[src/rtl/multdiv_ctrl.sv]
// Iterative signed multiply/divide sequencer: radix-2 shift-add multiply and
// restoring divide on magnitudes, one step per clock, with registered results.
module multdiv_ctrl #(
    parameter int WIDTH = 32
) (
    input  logic             clock,
    input  logic             reset,
    input  logic             ctrl_MULT,
    input  logic             ctrl_DIV,
    input  logic [WIDTH-1:0] data_operandA,
    input  logic [WIDTH-1:0] data_operandB,
    output logic [WIDTH-1:0] data_result,
    output logic             data_exception,
    output logic             data_resultRDY,
    output logic             busy
);
    localparam int CW = $clog2(WIDTH) + 1;

    typedef enum logic [1:0] {S_IDLE, S_MULT, S_DIV, S_DONE} state_t;

    state_t             state_q;
    logic [CW-1:0]      count_q;
    logic [2*WIDTH-1:0] acc_q;     // mult: {partial, multiplier}; div: {remainder, quotient}
    logic [WIDTH-1:0]   opb_q;     // multiplicand / divisor magnitude
    logic               sign_q;

    logic [WIDTH-1:0]   mag_a, mag_b;
    logic               start, last;
    logic [WIDTH:0]     msum, trial, dsub;
    logic [2*WIDTH-1:0] mul_nxt, div_nxt, mprod;
    logic [WIDTH-1:0]   dres;
    logic               mexc, dexc;

    always_comb begin
        mag_a = data_operandA[WIDTH-1] ? -data_operandA : data_operandA;
        mag_b = data_operandB[WIDTH-1] ? -data_operandB : data_operandB;
        start = ctrl_MULT | ctrl_DIV;
        last  = (count_q == CW'(WIDTH - 1));

        msum    = {1'b0, acc_q[2*WIDTH-1:WIDTH]} + (acc_q[0] ? {1'b0, opb_q} : '0);
        mul_nxt = {msum, acc_q[WIDTH-1:1]};
        mprod   = sign_q ? -mul_nxt : mul_nxt;
        mexc    = (mprod[2*WIDTH-1:WIDTH] != {WIDTH{mprod[WIDTH-1]}});

        // A set borrow bit means the trial subtraction went negative: restore.
        trial = {acc_q[2*WIDTH-1:WIDTH], acc_q[WIDTH-1]};
        dsub  = trial - {1'b0, opb_q};
        if (!dsub[WIDTH])
            div_nxt = {dsub[WIDTH-1:0], acc_q[WIDTH-2:0], 1'b1};
        else
            div_nxt = {trial[WIDTH-1:0], acc_q[WIDTH-2:0], 1'b0};
        dres = sign_q ? -div_nxt[WIDTH-1:0] : div_nxt[WIDTH-1:0];
        // Only MIN / -1 yields a positive quotient with the top bit set.
        dexc = !sign_q && div_nxt[WIDTH-1];
    end

    always_ff @(posedge clock) begin
        if (reset) begin
            state_q        <= S_IDLE;
            count_q        <= '0;
            acc_q          <= '0;
            opb_q          <= '0;
            sign_q         <= 1'b0;
            data_result    <= '0;
            data_exception <= 1'b0;
            data_resultRDY <= 1'b0;
            busy           <= 1'b0;
        end else begin
            case (state_q)
                S_IDLE, S_DONE: begin
                    data_resultRDY <= 1'b0;
                    state_q        <= S_IDLE;
                    if (start) begin
                        count_q <= '0;
                        sign_q  <= data_operandA[WIDTH-1] ^ data_operandB[WIDTH-1];
                        if (ctrl_MULT) begin
                            acc_q   <= {{WIDTH{1'b0}}, mag_b};
                            opb_q   <= mag_a;
                            state_q <= S_MULT;
                            busy    <= 1'b1;
                        end else if (data_operandB == '0) begin
                            state_q        <= S_DONE;
                            data_result    <= '0;
                            data_exception <= 1'b1;
                            data_resultRDY <= 1'b1;
                        end else begin
                            acc_q   <= {{WIDTH{1'b0}}, mag_a};
                            opb_q   <= mag_b;
                            state_q <= S_DIV;
                            busy    <= 1'b1;
                        end
                    end
                end
                S_MULT: begin
                    acc_q   <= mul_nxt;
                    count_q <= count_q + CW'(1);
                    if (last) begin
                        state_q        <= S_DONE;
                        busy           <= 1'b0;
                        data_resultRDY <= 1'b1;
                        data_result    <= mprod[WIDTH-1:0];
                        data_exception <= mexc;
                    end
                end
                S_DIV: begin
                    acc_q   <= div_nxt;
                    count_q <= count_q + CW'(1);
                    if (last) begin
                        state_q        <= S_DONE;
                        busy           <= 1'b0;
                        data_resultRDY <= 1'b1;
                        data_result    <= dres;
                        data_exception <= dexc;
                    end
                end
                default: state_q <= S_IDLE;
            endcase
        end
    end
endmodule
[config.mk]
export PLATFORM = asap7
export DESIGN_NAME = multdiv_ctrl
export DESIGN_NICKNAME = d
export VERILOG_FILES = /design/src/rtl/multdiv_ctrl.sv
export SDC_FILE = /design/constraint.sdc
export NUM_CORES = 1
export LEC_CHECK = 0
export ABC_AREA = 1
export BUFFER_PORTS_ARGS = -buffer_cell BUFx2_ASAP7_75t_R
export CAP_MARGIN = 10
export CORE_ASPECT_RATIO = 1.4
export CORE_MARGIN = 1.2
export CORE_UTILIZATION = 45
export CORNER = BC
export CTS_CLUSTER_SIZE = 28
export DETAILED_ROUTE_END_ITERATION = 16
export GPL_TIMING_DRIVEN = 0
export PLACE_DENSITY = 0.73
export SYNTH_ARGS = -nofsm -noshare
export SYNTH_HDL_FRONTEND = slang
export SYNTH_SLANG_ARGS = --single-unit
[constraint.sdc]
# times in ps, capacitances in fF
create_clock -name clock -period 520 [get_ports clock]
set_clock_uncertainty 20 [all_clocks]
set_input_delay 26 -clock clock [delete_from_list [all_inputs] [get_ports clock]]
set_output_delay 26 -clock clock [all_outputs]
set_load 1 [all_outputs]
==> results of run 1 <==
layer usage:
metal | GRT usage | vias to the layer above | part of all wire
M1 | - | 8977 | -
M2 | 0.235 | 12933 | 0.29
M3 | 0.320 | 1688 | 0.56
M4 | 0.0228 | 320 | 0.084
M5 | 0.0518 | 4 | 0.060
M6 | 0 | 4 | 0.00012
M7 | 0.00153 | - | 0.0013
flip-flops by register name (all words and copies together), names as in the netlist:
signal and count:
acc_q 64, state_q 2, sign_q 1, count_q 6, data_resultRDY 1, opb_q 32
busy 1, data_result 32, data_exception 1
kinds of logic after synthesis:
group	Yosys count	share of synthesized area
flip-flops	140	0.144
AO/OA/AOI/OAI	860	0.332
adder cells (fa/ha/maj)	6	0.00356
XOR/XNOR	206	0.117
AND/OR/NAND/NOR	936	0.314
buffers and inverters	480	0.0897
layout make-up:
type / count / area (um2)
repair buffers: 181 / 13.4
plain buffers: 117 / 9.32
clock buffers: 24 / 6.75
fillers: 3194 / 311
multi-input cells: 2008 / 217
inverters: 363 / 16.1
well taps: 218 / 6.36
flip-flops and latches: 140 / 40.8
clock inverters: 8 / 1.21
worst max-delay path, stage by stage, from the launching register on:
cell      delay (ps)
DFFHQNx1          42
BUFx12f           20
BUFx6f            18
NOR2x2            13
NAND2x1           11
INVx1             11
FAx1              19
INVx1             21
AOI211x1          17
NOR2x1            26
AOI21x1           21
OAI21x1           28
XOR2x2            41
NAND2x2           12
NOR2x1            16
NAND3x1           15
OAI21x1           23
OA21x2            20
XOR2x2            27
NOR2x1             9
NAND2x1           12
OAI21x1           11
NAND2x1           12
OAI21x1            8
AOI21x1            9
timing repair:
item	4_1_cts	5_1_grt
hold buffers	71	0
pin swaps	1	13
setup buffers	1	10
resized for setup	0	6
endpoints found under the setup margin	1	47
hold endpoints to repair	73	0
cells in the final DEF (no fill, tap or decap), types with 4 or more instances in the layout:
master and count:
INVx1 350, NAND2x1 335, BUFx2 280, NOR2x1 272
AO21x1 229, AOI21x1 224, OA21x2 159, OAI21x1 153
XOR2x2 150, DFFHQNx1 140, AND2x2 108, AND3x1 73
XNOR2x2 52, AOI22x1 33, NAND3x1 29, NAND2x2 28
NOR2x2 27, AO221x1 22, OA211x2 16, NOR3x1 16
BUFx16f 16, BUFx3 13, INVx2 12, OR2x2 10
OR3x1 9, AO22x1 8, OR4x1 8, AND4x1 7
OR5x1 5, AOI211x1 5, AND5x1 4, AOI221x1 4
worst min path at each step:
| stage | startpoint | to | cells past startpoint |
|---|---|---|---|
| after detailed placement | data_result[27] | data_result[27] | 2 |
| after floorplan | data_operandB[0] | opb_q[0] | 3 |
| after CTS | data_operandA[9] | opb_q[9] | 4 |
| after global routing | data_operandA[9] | opb_q[9] | 4 |
| final | data_operandA[9] | opb_q[9] | 4 |
| after global placement | acc_q[32] | acc_q[32] | 2 |
power groups by stage:
stage                     logic [mW]  registers, mW  clock network [mW]
after floorplan                 3.84          0.861                   0
after global placement          4.36          0.896                   0
after detailed placement        4.39          0.899                   0
after CTS                       4.44          0.886               0.597
after global routing            4.63          0.896               0.610
final                           4.50          0.888               0.598
stage by stage:
stage	std cells	setup TNS, ps	hold WS (ps)	cell area, um2
floorplan	2628	0	19.3	283
global placement	2945	-1.82	25.5	296
detailed placement	2945	-4.65	25.4	296
CTS	3049	0	0.244	310
global route	3059	-0.648	0.959	311
finish	3059	0	1.76	311
==> flow_summary.toml, run 1 <==
[outcome]
status = "complete, no violations"

[placed_design]
placement.io_buffers = 99
place_hpwl_mm = 7.22
gp_congestion = 0.683
dpl_worst_slack_ps = -4.65

[yosys]
synth-seq-area-share = 0.144
syn_inst = 2628
yosysMostFrequentCell = "INVx1"
synthArstFlopShare = 0
synth_top_flop_cell = "DFFHQNx1"
yosysUniqueCellTypes = 44
synth_commonest_cells = "352 x INVx1, 337 x NAND2x1, 273 x NOR2x1, 229 x AO21x1, 224 x AOI21x1"
syn_avg_cell_area_um2 = 0.108
netlist.area_leader.share = 0.144
synth_area_leaders = "DFFHQNx1 14%, NAND2x1 10%, AOI21x1 9.2%"
syn_area_um2 = 283
synth-seq-cells = 140
yosysWarnings = 1
syn_nets = 2699
yosys.area.top_type = "DFFHQNx1"

[critical_path]
endpoint_kind = "register"
rrSetupSlack_ps = 13
start_kind = "register"
required_ps = 551
worstRegToRegCells = 24
critPathMaxFanout = 10
setup.worst_path.start = "acc_q[0]"
worst-setup-path-type = "register to register"
reg2reg_to = "data_exception"
crit_path_end = "data_exception"
r2r_start = "acc_q[0]"
arrival_ps = 538

[cts]
clk_pin_slew_ps = 10
clockBufferDepth = 2
clk-insertion-delay-late_ps = 66
cts_buffers = 17
cts.htree.levels = 4
cts_tree = "built"
cts.sinks = 140
cts_root_buffer = "BUFx8"

[grt]
grtUsageTotal = 0.132
grt_pass1_wl_mm = 12.4
grt_pass1_vias = 22093
grt_overflow = 0
grt_max_degree = 17

[timing]
worst_slack_ps = 13.3
finalSetupViolations = 0
final_hold_viol_count = 0
post-route-period-util = 0.974
worst_pin_slew_ps = 85.2
report.final.slew_viol_count = 0
fmax_mhz = 1970
final.min_clock_period_ps = 507
slew_headroom = 0.734

[routing]
drtPass1Iterations = 4
final_antenna_net_count = 0
routedWlPerCell_um = 2.78
drtIter0Drc = 409
wl_m2_mm = 2.50
dr_wl_m3_mm = 4.78
wl_mm = 8.51
vias = 23926
dr_wl_m4_um = 711
vias_per_cell = 7.82
route.detailed.drc = 0

[die]
rows = 109
core_area_um2 = 621
io_pins = 103
fp.dieH_um = 32.1
fp.dieW_um = 23.6
start_util = 0.455
dieArea_um2 = 756

[pwr]
finalPower_mw = 5.99
switching_power_mw = 3.03
ir_drop_mv = 8.31
pwr-share-comb = 0.752
p_seq_frac = 0.148
internal_power_mw = 2.95
power_density_nw_per_um2 = 19300
power.static_leakage_nw = 212
swShare = 0.507
clock_power_share = 0.100

[job]
cap_violations = 0

[worst_hold_path]
hp-class = "input port to register"

[finish]
post-route-util = 0.500
layout-drive-gt1-share = 0.317
finalNetCount = 2899
n_antenna_cell = 0
area_growth_pct = 9.86
No activity file was read; power rests on OpenSTA's default activity.
==> run 2, diff against run 1 <==
==> constraint.sdc (replaced) <==
# times in ps, capacitances in fF
create_clock -name clock -period 520 [get_ports clock]
set_clock_uncertainty 20 [all_clocks]
set_input_delay 130 -clock clock [delete_from_list [all_inputs] [get_ports clock]]
set_output_delay 130 -clock clock [all_outputs]
set_load 1 [all_outputs]
==> run 2 against run 1 <==
Against the previous run:
- power fell by 0.48%
- via count down 1.1%
- routed wire length shrank 0.47%
- utilization down 0.83 points
- worst setup slack better by 1.6 ps
- final cell count fell by 2.3%
- combinational power barely moved
- flip-flop and latch count did not move
- fmax increased by 0.31%
- sequential share of layout area grew 0.22 points
- critical endpoint is now acc_q[47]
- largest power group unchanged
==> flow_summary.toml, run 2 (synthesized netlist as in run 1, its figures left out) <==
[outcome]
status = "complete, no violations"

[grt]
grt_max_degree = 17
m2_usage = 0.234
grtUsagem4 = 0.0230
grt_pass1_wl_mm = 12.3
grtUsageTotal = 0.131
use_m3 = 0.318
grt_pass1_vias = 21719
grt_overflow = 0
grt-busiest-layer = "M3"

[worst_hold_path]
hp-class = "register to register"

[placed_design]
gp_congestion = 0.683
place_hpwl_mm = 7.22
placement.io_buffers = 99
placed_cell_area_um2 = 296

[timing]
slew_headroom = 0.736
final.min_clock_period_ps = 505
finalSetupViolations = 0
setup_tns_ps = 0
worst_pin_slew_ps = 84.5
hold_ws_ps = 25.4
fmax_mhz = 1980
final_hold_viol_count = 0
report.final.slew_viol_count = 0
post-route-period-util = 0.971

[pwr]
ir_drop_mv = 8.32
power_density_nw_per_um2 = 19500
finalPower_mw = 5.96
power.static_leakage_nw = 209

[critical_path]
setup.worst_path.start = "acc_q[31]"
worst-setup-path-type = "register to register"
reg2reg_to = "acc_q[47]"
critical_path_buf_inv_count = 4
worstPathCellList = "INVx2 -> OR2x2 -> FAx1 -> INVx1 -> AOI22x1 -> AO22x1 -> OAI21x1 -> AO21x1 -> NAND2x1 -> AOI22x1 -> NAND2x1 -> NAND2x1 -> NAND2x1 -> AOI21x1 -> OAI21x1 -> NAND3x1 -> NAND2x1 -> INVx2 -> BUFx2 -> NAND2x1 -> AOI22x1 -> AOI21x1"
cp.depth = 22
cp_top_family = "simple AND/OR/NAND/NOR gates"
start_kind = "register"
critPathSlowestCell = "DFFHQNx1"
r2r_start = "acc_q[31]"
rrSetupSlack_ps = 15
critPathMaxFanout = 10
required_ps = 548
cpPeakStageDelay_ps = 43
endpoint_kind = "register"
worstRegToRegCells = 22
crit_path_end = "acc_q[47]"
arrival_ps = 533
critPathMostFrequentCell = "NAND2x1"

[finish]
layout_common_cells = "350 x INVx1, 335 x NAND2x1, 272 x NOR2x1"
area_growth_pct = 8.03
seq_area_um2 = 40.8
multi_input_area_um2 = 217
top_register = "acc_q"
layout-drive-gt1-share = 0.300
reg_top3 = "acc_q x64, data_result x32, opb_q x32"
post-route-util = 0.492
fill_cells = 3241
layout_commonest_cell = "INVx1"
n_antenna_cell = 0
largest_reg_flops = 64
finalNetCount = 2828
final_area_um2 = 306

[die]
rows = 109
fp.dieH_um = 32.1
fp.dieW_um = 23.6
io_pins = 103
start_util = 0.455
core_area_um2 = 621
dieArea_um2 = 756

[routing]
vias = 23661
routedWlPerCell_um = 2.83
final_antenna_net_count = 0
route.detailed.drc = 0
drtIter0Drc = 401
vias_per_cell = 7.92
drtPass1Iterations = 5
wl_mm = 8.47

[cts]
cts.htree.levels = 4
cts.sinks = 140
clk_pin_slew_ps = 11
cts_buffers = 17
cts_tree = "built"
postCtsHoldBufs = 0
clockBufferDepth = 2
cts_root_buffer = "BUFx8"
clk-insertion-delay-late_ps = 65

[job]
cap_violations = 0
run 2: power by group:
group	switching (mW)	internal, mW
Sequential	0.191	0.698
Combinational	2.62	1.85
Clock	0.217	0.381
Total	3.02	2.93
run 2: worst reg2reg max path, stage by stage (launching register included):
cell and delay (ps):
DFFHQNx1 43, INVx2 20, OR2x2 28, FAx1 30, INVx1 14, AOI22x1 12
AO22x1 23, OAI21x1 12, AO21x1 22, NAND2x1 11, AOI22x1 11, NAND2x1 13
NAND2x1 13, NAND2x1 20, AOI21x1 16, OAI21x1 19, NAND3x1 21, NAND2x1 35
INVx2 23, BUFx2 36, NAND2x1 27, AOI22x1 13, AOI21x1 11
run 2: worst min-delay path by stage:
stage | endpoint | start | cells after the start
2_1_floorplan | data_result[31] | data_result[31] | 2
3_3_place_gp | acc_q[32] | acc_q[32] | 2
3_5_place_dp | data_result[27] | data_result[27] | 2
4_1_cts | data_result[27] | data_result[27] | 2
5_1_grt | data_result[2] | data_result[2] | 2
6_report | data_result[27] | data_result[27] | 2
run 2: what timing repair did:
item | in CTS | in global routing
pin swaps | 1 | 13
setup endpoints to repair | 1 | 48
setup buffers | 1 | 10
resized for setup | 0 | 6
run 2: per-stage QoR:
step           setup WS (ps)  cells
3_3_place_gp           -17.9   2945
5_1_grt               -0.649   2988
6_report                14.9   2988
3_5_place_dp           -20.7   2945
2_1_floorplan           33.4   2628
4_1_cts                 2.55   2978
run 2: layout make-up:
class | count | area share
Timing Repair Buffer | 110 | 0.0268
Tap cell | 218 | 0.0208
Clock buffer | 24 | 0.0221
Multi-Input combinational cell | 2008 | 0.710
Clock inverter | 8 | 0.00396
Sequential cell | 140 | 0.134
Buffer | 117 | 0.0305
Inverter | 363 | 0.0526
run 2: layer usage:
layer,vias to the layer above,wire [um]
M7,-,18
M6,6,1
M5,6,497
M4,327,723
M3,1661,4760
M2,12825,2470
M1,8836,-
